==> src/rtl/waterfall_pkg.sv <==
// -----------------------------------------------------------------------------
// waterfall_pkg
// Shared constants for the waterfall stage and its front-panel key controller.
//   - DEBOUNCE_CYCLES_DEFAULT / SYNC_STAGES_DEFAULT : parameter defaults
//   - FREQ_DIV*  : freq_set codes understood by the waterfall stage
//   - KEY_START / KEY_FREQ : bit positions inside key_level
//   - freq_next(): successor of a freq_set code (wraps DIV10 -> DIV1)
// -----------------------------------------------------------------------------
package waterfall_pkg;

  localparam int unsigned DEBOUNCE_CYCLES_DEFAULT = 1000000;
  localparam int unsigned SYNC_STAGES_DEFAULT     = 2;

  typedef logic [1:0] freq_code_t;

  localparam freq_code_t FREQ_DIV1  = 2'b00;
  localparam freq_code_t FREQ_DIV2  = 2'b01;
  localparam freq_code_t FREQ_DIV5  = 2'b10;
  localparam freq_code_t FREQ_DIV10 = 2'b11;

  localparam int unsigned KEY_START = 0;
  localparam int unsigned KEY_FREQ  = 1;

  // Each freq-key press steps to the next divider setting, wrapping around.
  function automatic freq_code_t freq_next(input freq_code_t code);
    freq_code_t nxt;
    case (code)
      FREQ_DIV1: nxt = FREQ_DIV2;
      FREQ_DIV2: nxt = FREQ_DIV5;
      FREQ_DIV5: nxt = FREQ_DIV10;
      default:   nxt = FREQ_DIV1;
    endcase
    return nxt;
  endfunction

endpackage

==> src/rtl/key_debounce.sv <==
// -----------------------------------------------------------------------------
// key_debounce
// Conditions one raw, active-low, bouncy push-button into a clean pressed
// level plus a one-cycle press indication.
//   clk      : system clock, rising edge
//   rst      : synchronous, active-high reset
//   key_n_i  : raw key, active-low, asynchronous to clk
//   level_o  : debounced level, 1 = pressed (registered)
//   press_o  : high for the single cycle after level_o rises (decoded from
//              registers only, so it carries no path from key_n_i)
//
// Pipeline for a clean press whose raw low is first sampled at edge 1:
//   edge SYNC_STAGES              : last synchronizer stage shows the press
//   edges SYNC_STAGES+1 ..        : counter counts 1, 2, ... DEBOUNCE_CYCLES-1
//   edge SYNC_STAGES+DEBOUNCE_CYCLES : level_o rises, press_o high after it
// -----------------------------------------------------------------------------
module key_debounce
  import waterfall_pkg::*;
#(
  parameter int unsigned DEBOUNCE_CYCLES = DEBOUNCE_CYCLES_DEFAULT,
  parameter int unsigned SYNC_STAGES     = SYNC_STAGES_DEFAULT
) (
  input  logic clk,
  input  logic rst,
  input  logic key_n_i,
  output logic level_o,
  output logic press_o
);

  localparam int unsigned      CNT_W    = $clog2(DEBOUNCE_CYCLES + 1);
  localparam logic [CNT_W-1:0] CNT_LAST = CNT_W'(DEBOUNCE_CYCLES - 1);

  logic [SYNC_STAGES-1:0] sync_q, sync_d;
  logic [CNT_W-1:0]       cnt_q, cnt_d;
  logic                   level_q, level_d;
  logic                   level_dly_q;
  logic                   sample;

  // Shift the raw key in at bit 0; the oldest stage is the only one used.
  assign sync_d = {sync_q[SYNC_STAGES-2:0], key_n_i};

  // Convert to the internal pressed-is-1 polarity after synchronization.
  assign sample = ~sync_q[SYNC_STAGES-1];

  // NOTE: every variable assigned in always_comb gets a default first, so no
  // path leaves it unassigned and no latch is inferred.
  always_comb begin
    cnt_d   = cnt_q;
    level_d = level_q;
    if (sample == level_q) begin
      // Any agreement, even for one cycle, restarts the stability window.
      cnt_d = '0;
    end else if (cnt_q == CNT_LAST) begin
      // This edge is the DEBOUNCE_CYCLES-th consecutive differing sample.
      level_d = sample;
      cnt_d   = '0;
    end else begin
      cnt_d = cnt_q + CNT_W'(1);
    end
  end

  // NOTE: sequential state uses non-blocking assignments so every flop samples
  // its inputs from before the edge, independent of statement order.
  always_ff @(posedge clk) begin
    if (rst) begin
      // Synchronizers reset to the released (high) value; a key held through
      // reset is then seen as a fresh press once reset is removed.
      sync_q      <= '1;
      cnt_q       <= '0;
      level_q     <= 1'b0;
      level_dly_q <= 1'b0;
    end else begin
      sync_q      <= sync_d;
      cnt_q       <= cnt_d;
      level_q     <= level_d;
      level_dly_q <= level_q;
    end
  end

  assign level_o = level_q;
  // Rising edge of the debounced level only; releases are ignored.
  assign press_o = level_q & ~level_dly_q;

endmodule

==> src/rtl/waterfall_key_ctrl.sv <==
// -----------------------------------------------------------------------------
// waterfall_key_ctrl
// Front-panel controller for the waterfall stage: two debounced push-buttons
// generate a start pulse and step the frequency-select code.
//   clk         : system clock, rising edge
//   rst         : synchronous, active-high reset
//   key_start_n : raw start button, active-low, bouncy, asynchronous
//   key_freq_n  : raw frequency-select button, active-low, bouncy, asynchronous
//   start       : one-cycle pulse per start press (registered)
//   freq_set    : frequency code, advances by one per freq press (registered)
//   key_level   : debounced pressed state, bit0 = start, bit1 = freq
//
// A clean press reaches start/freq_set on edge SYNC_STAGES+DEBOUNCE_CYCLES+1
// after the raw input is first sampled low.
// -----------------------------------------------------------------------------
module waterfall_key_ctrl
  import waterfall_pkg::*;
#(
  parameter int unsigned DEBOUNCE_CYCLES = DEBOUNCE_CYCLES_DEFAULT,
  parameter int unsigned SYNC_STAGES     = SYNC_STAGES_DEFAULT
) (
  input  logic       clk,
  input  logic       rst,
  input  logic       key_start_n,
  input  logic       key_freq_n,
  output logic       start,
  output logic [1:0] freq_set,
  output logic [1:0] key_level
);

  logic       press_start, press_freq;
  logic       level_start, level_freq;

  logic       start_q, start_d;
  freq_code_t freq_q, freq_d;

  key_debounce #(
    .DEBOUNCE_CYCLES (DEBOUNCE_CYCLES),
    .SYNC_STAGES     (SYNC_STAGES)
  ) u_key_start (
    .clk     (clk),
    .rst     (rst),
    .key_n_i (key_start_n),
    .level_o (level_start),
    .press_o (press_start)
  );

  key_debounce #(
    .DEBOUNCE_CYCLES (DEBOUNCE_CYCLES),
    .SYNC_STAGES     (SYNC_STAGES)
  ) u_key_freq (
    .clk     (clk),
    .rst     (rst),
    .key_n_i (key_freq_n),
    .level_o (level_freq),
    .press_o (press_freq)
  );

  // The two keys are independent: simultaneous presses both act on the
  // same edge.
  always_comb begin
    start_d = press_start;
    freq_d  = press_freq ? freq_next(freq_q) : freq_q;
  end

  always_ff @(posedge clk) begin
    if (rst) begin
      start_q <= 1'b0;
      freq_q  <= FREQ_DIV1;
    end else begin
      start_q <= start_d;
      freq_q  <= freq_d;
    end
  end

  assign start               = start_q;
  assign freq_set            = freq_q;
  assign key_level[KEY_START] = level_start;
  assign key_level[KEY_FREQ]  = level_freq;

endmodule

==> config.mk <==
export PLATFORM = asap7
export DESIGN_NAME = waterfall_key_ctrl
export DESIGN_NICKNAME = d
export VERILOG_FILES = /design/src/rtl/waterfall_pkg.sv /design/src/rtl/key_debounce.sv /design/src/rtl/waterfall_key_ctrl.sv
export SDC_FILE = /design/constraint.sdc
export NUM_CORES = 1
export LEC_CHECK = 0
export BUFFER_PORTS_ARGS = -buffer_cell BUFx3_ASAP7_75t_R
export CORE_UTILIZATION = 35
export CORNER = BC
export DETAILED_ROUTE_END_ITERATION = 7
export GPL_TIMING_DRIVEN = 0
export PLACE_DENSITY_LB_ADDON = 0.05
export SKIP_CTS_REPAIR_TIMING = 1
export SLEW_MARGIN = 10
export SYNTH_ARGS = -nofsm -noshare
export SYNTH_HDL_FRONTEND = slang
export SYNTH_SLANG_ARGS = --single-unit
==> constraint.sdc <==
# times in ps, capacitances in fF
create_clock -name clk -period 430 [get_ports clk]
set_input_delay 21.5 -clock clk [delete_from_list [all_inputs] [get_ports clk]]
set_output_delay 21.5 -clock clk [all_outputs]
set_load 5 [all_outputs]
* Yosys cells after proc, flatten, opt, wreduce, memory -nomap -nowiden
Cells that the tools add are included.
** Word-level totals
- Bits of input ports :: 4
- Logic and storage cells :: 32
- Flip-flop bits (word level) :: 51
- Output and inout bits :: 5
** Operators by class
- Reduce and logical (&&, ||, !) cells :: 5
- Equality and inequality tests :: 6
- Multiplexer cells :: 1
- Bitwise logic cells :: 8
- $add $sub $neg :: 2
** Operators by type and width (count)
- 20-bit by 1-bit adder with 20-bit output (second input constant) :: 2
- 20-bit == test (second input constant) :: 2
- 1-bit inverter :: 6
- 2-bit one-hot mux with 3 select lines :: 1
- 3-bit OR reduction :: 2
- 2-bit AND reduction :: 2
- 1-bit AND :: 2
- 1-bit == test :: 2
- 2-bit by 1-bit == test with 1-bit output (second input constant) :: 1
- 2-bit == test (second input constant) :: 1
- 2-bit logical NOT :: 1

* Longest topological paths before layout
Gate-level depths: netlist (run 1).
- Depth in word-level cells :: 4
- Gate-level depth with buffers :: 6

* Hierarchy
From an unflattened synthesis (run 1), not the netlist that was laid out.
** Unflattened totals
- Cell total of the unflattened synthesis :: 230
- Area total of the unflattened synthesis :: 32.076 µm²
** Modules (own cells, without submodules)
- key_debounce :: instances 2, area an instance 15.090 µm², cells each 107, seq. area each 6.998 µm²
- waterfall_key_ctrl :: instances 1, area an instance 1.895 µm², cells each 16, seq. area each 0.875 µm²

* Least setup slack after synthesis (run 1)
Ideal clock, no wire load.
- Path kind :: flip-flop to flip-flop
- From :: reg u_key_start.cnt_q[0]
- To :: reg u_key_start.cnt_q[12]
- Buffers on the path :: 2
- Data arrival time :: 194.5 ps
- Period minus slack after synthesis :: 209.9 ps
- Setup time :: 15.3 ps
- Required time :: 414.7 ps
- Cell stages (with the launch flop) :: 7
- Slack :: 220.1 ps
- Cells stage by stage :: DFFHQNx1 -> OR5x1 -> BUFx6f -> OR4x2 -> BUFx12f -> XOR2x2 -> AND3x1
** On the way
- Word-level cells in the longest chain between the ends :: 2
** Ends and longest elaborated chain
- start, declared :: line key_debounce.sv:34 : logic [CNT_W-1:0] cnt_q, cnt_d;
- start signal, assigned :: line key_debounce.sv:74 : cnt_q <= cnt_d;
- branches (longest 2 deep; another with 20-bit by 1-bit adder with 20-bit output)
Several ways; the timed one is not identified.
A chain may end at the register's enable or synchronous reset.

* Final worst setup path (run 1)
Ends and elaborated chain as after synthesis.

==> impl_metrics.ini, run 1 <==
[outcome]
status = completed

[pwr]
irDropWorstVdd_v = 0.001775
power_uw = 267.2
powerDensity_nw_per_um2 = 7324
power.leakage_nw = 22.31

[timing]
rsz0062_at_grt = no
fin_tns_setup_ps = 0
period_minus_slack_ps = 223.5
report.final.slew_viol_count = 0
final_hold_viol_count = 0
worst_hold_slack_ps = 3.355
fin_skew_ps = 4.860
max_freq_mhz = 4475
worst_pin_slew_ps = 54.05
setup_viol = 0
post-route-period-util_pct = 51.97
worst_slack_ps = 206.5
slew_headroom_pct = 83.11

[setup_path]
crit_buf_inv = 2
critPathTopFamily = simple AND/OR/NAND/NOR gates
cp.depth = 6
critPathArrivalTime_ps = 257
required_ps = 464
crit_path_start_kind = flip-flop
cp_slowest_cell = DFFHQNx1
worst-r2r-cell-count = 6
crit_type = reg2reg
cp-end-kind = flip-flop
crit_path_cell_trace = OR5x1, BUFx6f, OR4x2, BUFx12f, XOR2x2, AND3x1
cpPeakStageDelay_ps = 54
crit_fanout = 10

[yosys]
synth-seq-cells = 51
syn_nets = 231
syn_area_per_cell_um2 = 0.1441
synthCells = 227
ys_types = 28
yosys_warnings = 1
ys_seq_area_share_pct = 45.45
syn_area_um2 = 32.72

[clock_tree]
clockBufferDepth = 2
clk_latency_ps = 43
numCtsBuffers = 5
clk_pin_slew_ps = 36
ctsHtreeMaxLevel = 2
cts_root_buf = BUFx2
cts_tree = built
clkSinkCount = 51

[floorplanning]
ios = 9
dieArea_um2 = 136.1
dieHeight_um = 11.67
core_um2 = 90.83
fp.dieW_um = 11.67
initial_core_util_pct = 36.02
num_rows = 35

[route]
route.detailed.drc = 0
routedLengthm2_um = 243
drt-total-wl_um = 512
wl_m3_um = 238
dr.pass1.iters = 4
vias = 2007
drtIter0Drc = 58
m4_length_um = 22
wire_per_inst_um = 1.605
ant_nets = 0
via_per_inst = 6.292

[finish]
final_cells = 319
utilization_pct = 40.16
drive_gt1_share_pct = 34.94
n_antenna_cell = 0
design_area_um2 = 36.48
area_growth_syn_to_layout_pct = 11.50
fin_nets = 252
layout_common_cells = 51 x DFFHQNx1, 19 x OAI21x1, 19 x BUFx2
final_common_cell = DFFHQNx1

[global_route]
grt_pass1_vias = 1965
grt_start_max_net_pins = 16
grt.total_usage_pct = 4.953
grt_pass1_wl_um = 889
grt-ovfl-total = 0

[run]
cap_violations = 0

[place]
pre_cts_ws_ps = 210.6
dp_hpwl_um = 355.8
dpl-instance-area_um2 = 35.46
globalplace.congestion = 0.5095
io_buffers = 8
placedCellCount = 305

[worst_hold_path]
worstHoldPathType = in2reg
min_path_cells = 3
-- kinds of logic after synthesis --
family / share of synthesized area, %
AO/OA/AOI/OAI: 10.38
AND/OR/NAND/NOR: 34.09
buffers and inverters: 4.679
flip-flops: 45.45
XOR/XNOR: 5.392
-- metal layers --
layer / GRT usage (%) / part of all wire, %
M7: 0 / 0
M2: 12.00 / 47
M6: 0 / 0
M3: 9.218 / 46
M4: 1.655 / 4.3
M5: 1.316 / 1.6
-- tightest hold or removal path, delay by kind of cell --
| kind | cells | cell delay, ps |
|---|---|---|
| buf+inv | 2 | 24 |
| simple gates | 1 | 16 |
-- sequential cells by signal, summed over array words and instances, names as in the netlist --
name,flops
u_key_start.sync_q,2
start,1
u_key_start.level_o,1
u_key_freq.level_o,1
u_key_freq.level_dly_q,1
u_key_start.level_dly_q,1
freq_set,2
u_key_start.cnt_q,20
u_key_freq.sync_q,2
u_key_freq.cnt_q,20
-- synthesized netlist by cell type --
master	number	share of area [%]
INVx1	12	1.6
AND4x2	7	2.5
XOR2x2	8	3.9
NAND2x1	14	3.7
AND3x1	18	4.8
BUFx2	7	1.6
AOI211x1	1	0.53
OAI21x1	19	6.8
OR4x1	10	3.1
BUFx3	1	0.27
NOR3x1	3	1.5
OR3x2	2	0.62
DFFHQNx1	51	45
AND5x1	1	0.36
BUFx12f	1	0.80
OR5x1	5	1.8
OA31x2	1	0.67
AND4x1	8	2.5
NOR2x1	3	0.80
OR3x1	14	3.7
OR2x2	16	4.3
NAND3x1	2	0.98
OA211x2	6	2.1
BUFx6f	1	0.45
AO21x1	1	0.27
OR4x2	2	0.71
AND2x2	10	2.7
XNOR2x2	3	1.5
-- report_power, final --
| part | switching (mW) | internal [mW] | total [mW] |
|---|---|---|---|
| logic | 0.00283 | 0.00338 | 0.00623 |
| clock network | 0.0600 | 0.0217 | 0.0818 |
| registers | 0.000708 | 0.178 | 0.179 |
-- cell type report --
cell class              count  area [um2]
clock inverters             2      0.1458
multi-input cells         154       16.32
plain buffers              10       1.006
inverters                  12      0.5249
well taps                  70       2.041
flip-flops and latches     51       14.87
fillers                   445       54.35
clock buffers               6      0.4374
repair buffers             14       1.137
-- worst paths after layout --
| kind | start | endpoint | slack (ps) |
|---|---|---|---|
| setup reg to reg | u_key_start.cnt_q[0]$_SDFF_PP0_ | u_key_start.cnt_q[12]$_SDFF_PP0_ | 207 |
| setup / recovery | u_key_start.cnt_q[0]$_SDFF_PP0_ | u_key_start.cnt_q[12]$_SDFF_PP0_ | 207 |
| hold / removal | rst | u_key_start.sync_q[0]$_SDFF_PP1_ | 3 |
| hold reg to reg | u_key_start.sync_q[0]$_SDFF_PP1_ | u_key_start.sync_q[1]$_SDFF_PP1_ | 32 |
Power figures use the tool's default switching activity.
==> run 2, diff against run 1 <==
- clock period: 430 -> 180 ps (I/O delays scaled with it)
==> run 2 against run 1 <==
  * The flow now finishes with violations (setup timing)
  * Power increased to 2.7 times the previous value
  * Non-clock buffer count increased by 29
  * Count of clock-buffer cells in the layout increased by 1
  * Die area unchanged
  * Via count increased by 6.9%
  * Fmax increased by 7.2%
  * Critical endpoint unchanged
  * Largest cell class unchanged
  * Largest power group unchanged
==> impl_metrics.ini, run 2 (synthesis results as in run 1) <==
[timing]
slew_headroom_pct = 85.55
worst_pin_slew_ps = 46.25
final_hold_viol_count = 0
setup_viol = 33
post-route-period-util_pct = 115.8
fin_tns_setup_ps = -424.1
rsz0062_at_grt = yes
max_freq_mhz = 4798
worst_slack_ps = -28.40
report.final.slew_viol_count = 0
period_minus_slack_ps = 208.4
fin_skew_ps = 5.634

[route]
route.detailed.drc = 0
drtIter0Drc = 19
wire_per_inst_um = 1.602
wl_m3_um = 259
ant_nets = 0
vias = 2146
m4_length_um = 22
top_layer = M5
via_per_inst = 6.149
routedLengthm2_um = 268
dr.pass1.iters = 2
drt-total-wl_um = 559

[finish]
area_growth_syn_to_layout_pct = 23.88
n_antenna_cell = 0
fillCellCount = 458
multi_input_area_um2 = 17.01
final-seq-area_um2 = 14.94
fin_nets = 282
final_common_cell = DFFHQNx1
layout_common_cells = 46 x DFFHQNx1, 28 x BUFx3, 21 x BUFx2
utilization_pct = 44.62
top_regs = u_key_freq.cnt_q x20, u_key_start.cnt_q x20
drive_gt1_share_pct = 44.80

[place]
globalplace.congestion = 0.5299
io_buffers = 8
dp_hpwl_um = 351.3

[setup_path]
cpPeakStageDelay_ps = 50
crit_fanout = 8
crit_path_start_kind = flip-flop
critPathArrivalTime_ps = 243
required_ps = 214
crit_path_cell_trace = OR5x1, BUFx6f, OR4x2, BUFx12f, XOR2x2, AND3x1
crit_type = reg2reg
cp-end-kind = flip-flop
cp_slowest_cell = DFFHQNx2

[floorplanning]
initial_core_util_pct = 36.02
dieHeight_um = 11.67
ios = 9
fp.dieW_um = 11.67
dieArea_um2 = 136.1
core_um2 = 90.83
num_rows = 35

[global_route]
grt.total_usage_pct = 4.843
grt_pass1_wl_um = 864
grt_start_max_net_pins = 17
grt-ovfl-total = 0
grt_pass1_vias = 1863

[worst_hold_path]
worstHoldPathType = in2reg

[run]
cap_violations = 0

[pwr]
power_uw = 727.2
irDropWorstVdd_v = 0.006113
powerDensity_nw_per_um2 = 17940
power.leakage_nw = 28.55

[clock_tree]
clkSinkCount = 51
clk_pin_slew_ps = 36
clk_latency_ps = 45
cts_root_buf = BUFx2
ctsHtreeMaxLevel = 2
numCtsBuffers = 5
cts_tree = built
clockBufferDepth = 2

[outcome]
violations = setup timing
status = finished with violations
==> run 2: changes by cell type in the layout (fill, tap and decap cells not counted), sizes merged <==
cell,change
BUF,+30
INV,-1
OA31,+1
==> run 2: per-layer routing <==
layer  track usage [%]  up-vias
M7                   0        -
M2               11.98     1186
M6                   0        0
M3               8.789       43
M1                   -      909
M5               1.316        0
M4               1.596        8
==> run 2: power by group <==
group          leakage (nW)  internal, mW  switching, mW
clock network         0.843         0.131          0.148
registers              8.52         0.427        0.00138
logic                  19.2        0.0116        0.00843
==> run 2: path summary, 6_finish.rpt <==
check / from / end / slack [ps] / cells after the start
max: u_key_start.cnt_q[0]$_SDFF_PP0_ / u_key_start.cnt_q[12]$_SDFF_PP0_ / -28 / 6
min: rst / u_key_freq.sync_q[1]$_SDFF_PP1_ / 8 / 5
max reg2reg: u_key_start.cnt_q[0]$_SDFF_PP0_ / u_key_start.cnt_q[12]$_SDFF_PP0_ / -28 / 6
min reg2reg: u_key_freq.sync_q[0]$_SDFF_PP1_ / u_key_freq.sync_q[1]$_SDFF_PP1_ / 32 / 1
==> run 2: worst max-delay path: cells and delay by family (launching register included) <==
kind | cells | cell delay, ps
buffers and inverters | 2 | 34
DFF | 1 | 50
xor gates and xnor gates | 1 | 23
and+or+nand+nor | 3 | 91
==> run 2: layout make-up <==
type,count,area share [%]
Inverter,12,1.295
Tap cell,70,5.036
Multi-Input combinational cell,155,41.98
Clock buffer,7,2.266
Timing Repair Buffer,43,9.317
Sequential cell,51,36.87
Clock inverter,1,0.2518
Buffer,10,2.986
==> run 2: through the flow <==
stage          cells  setup WS [ps]  hold slack [ps]  cell area [um2]
4_1_cts          313         -40.60           -30.01            36.74
3_5_place_dp     305         -39.21            20.49            35.72
3_3_place_gp     305         -39.40            20.56            35.72
5_1_grt          349         -32.77            8.339            40.53
2_1_floorplan    227         -29.44            4.206            32.98
6_report         349         -28.40            8.095            40.53
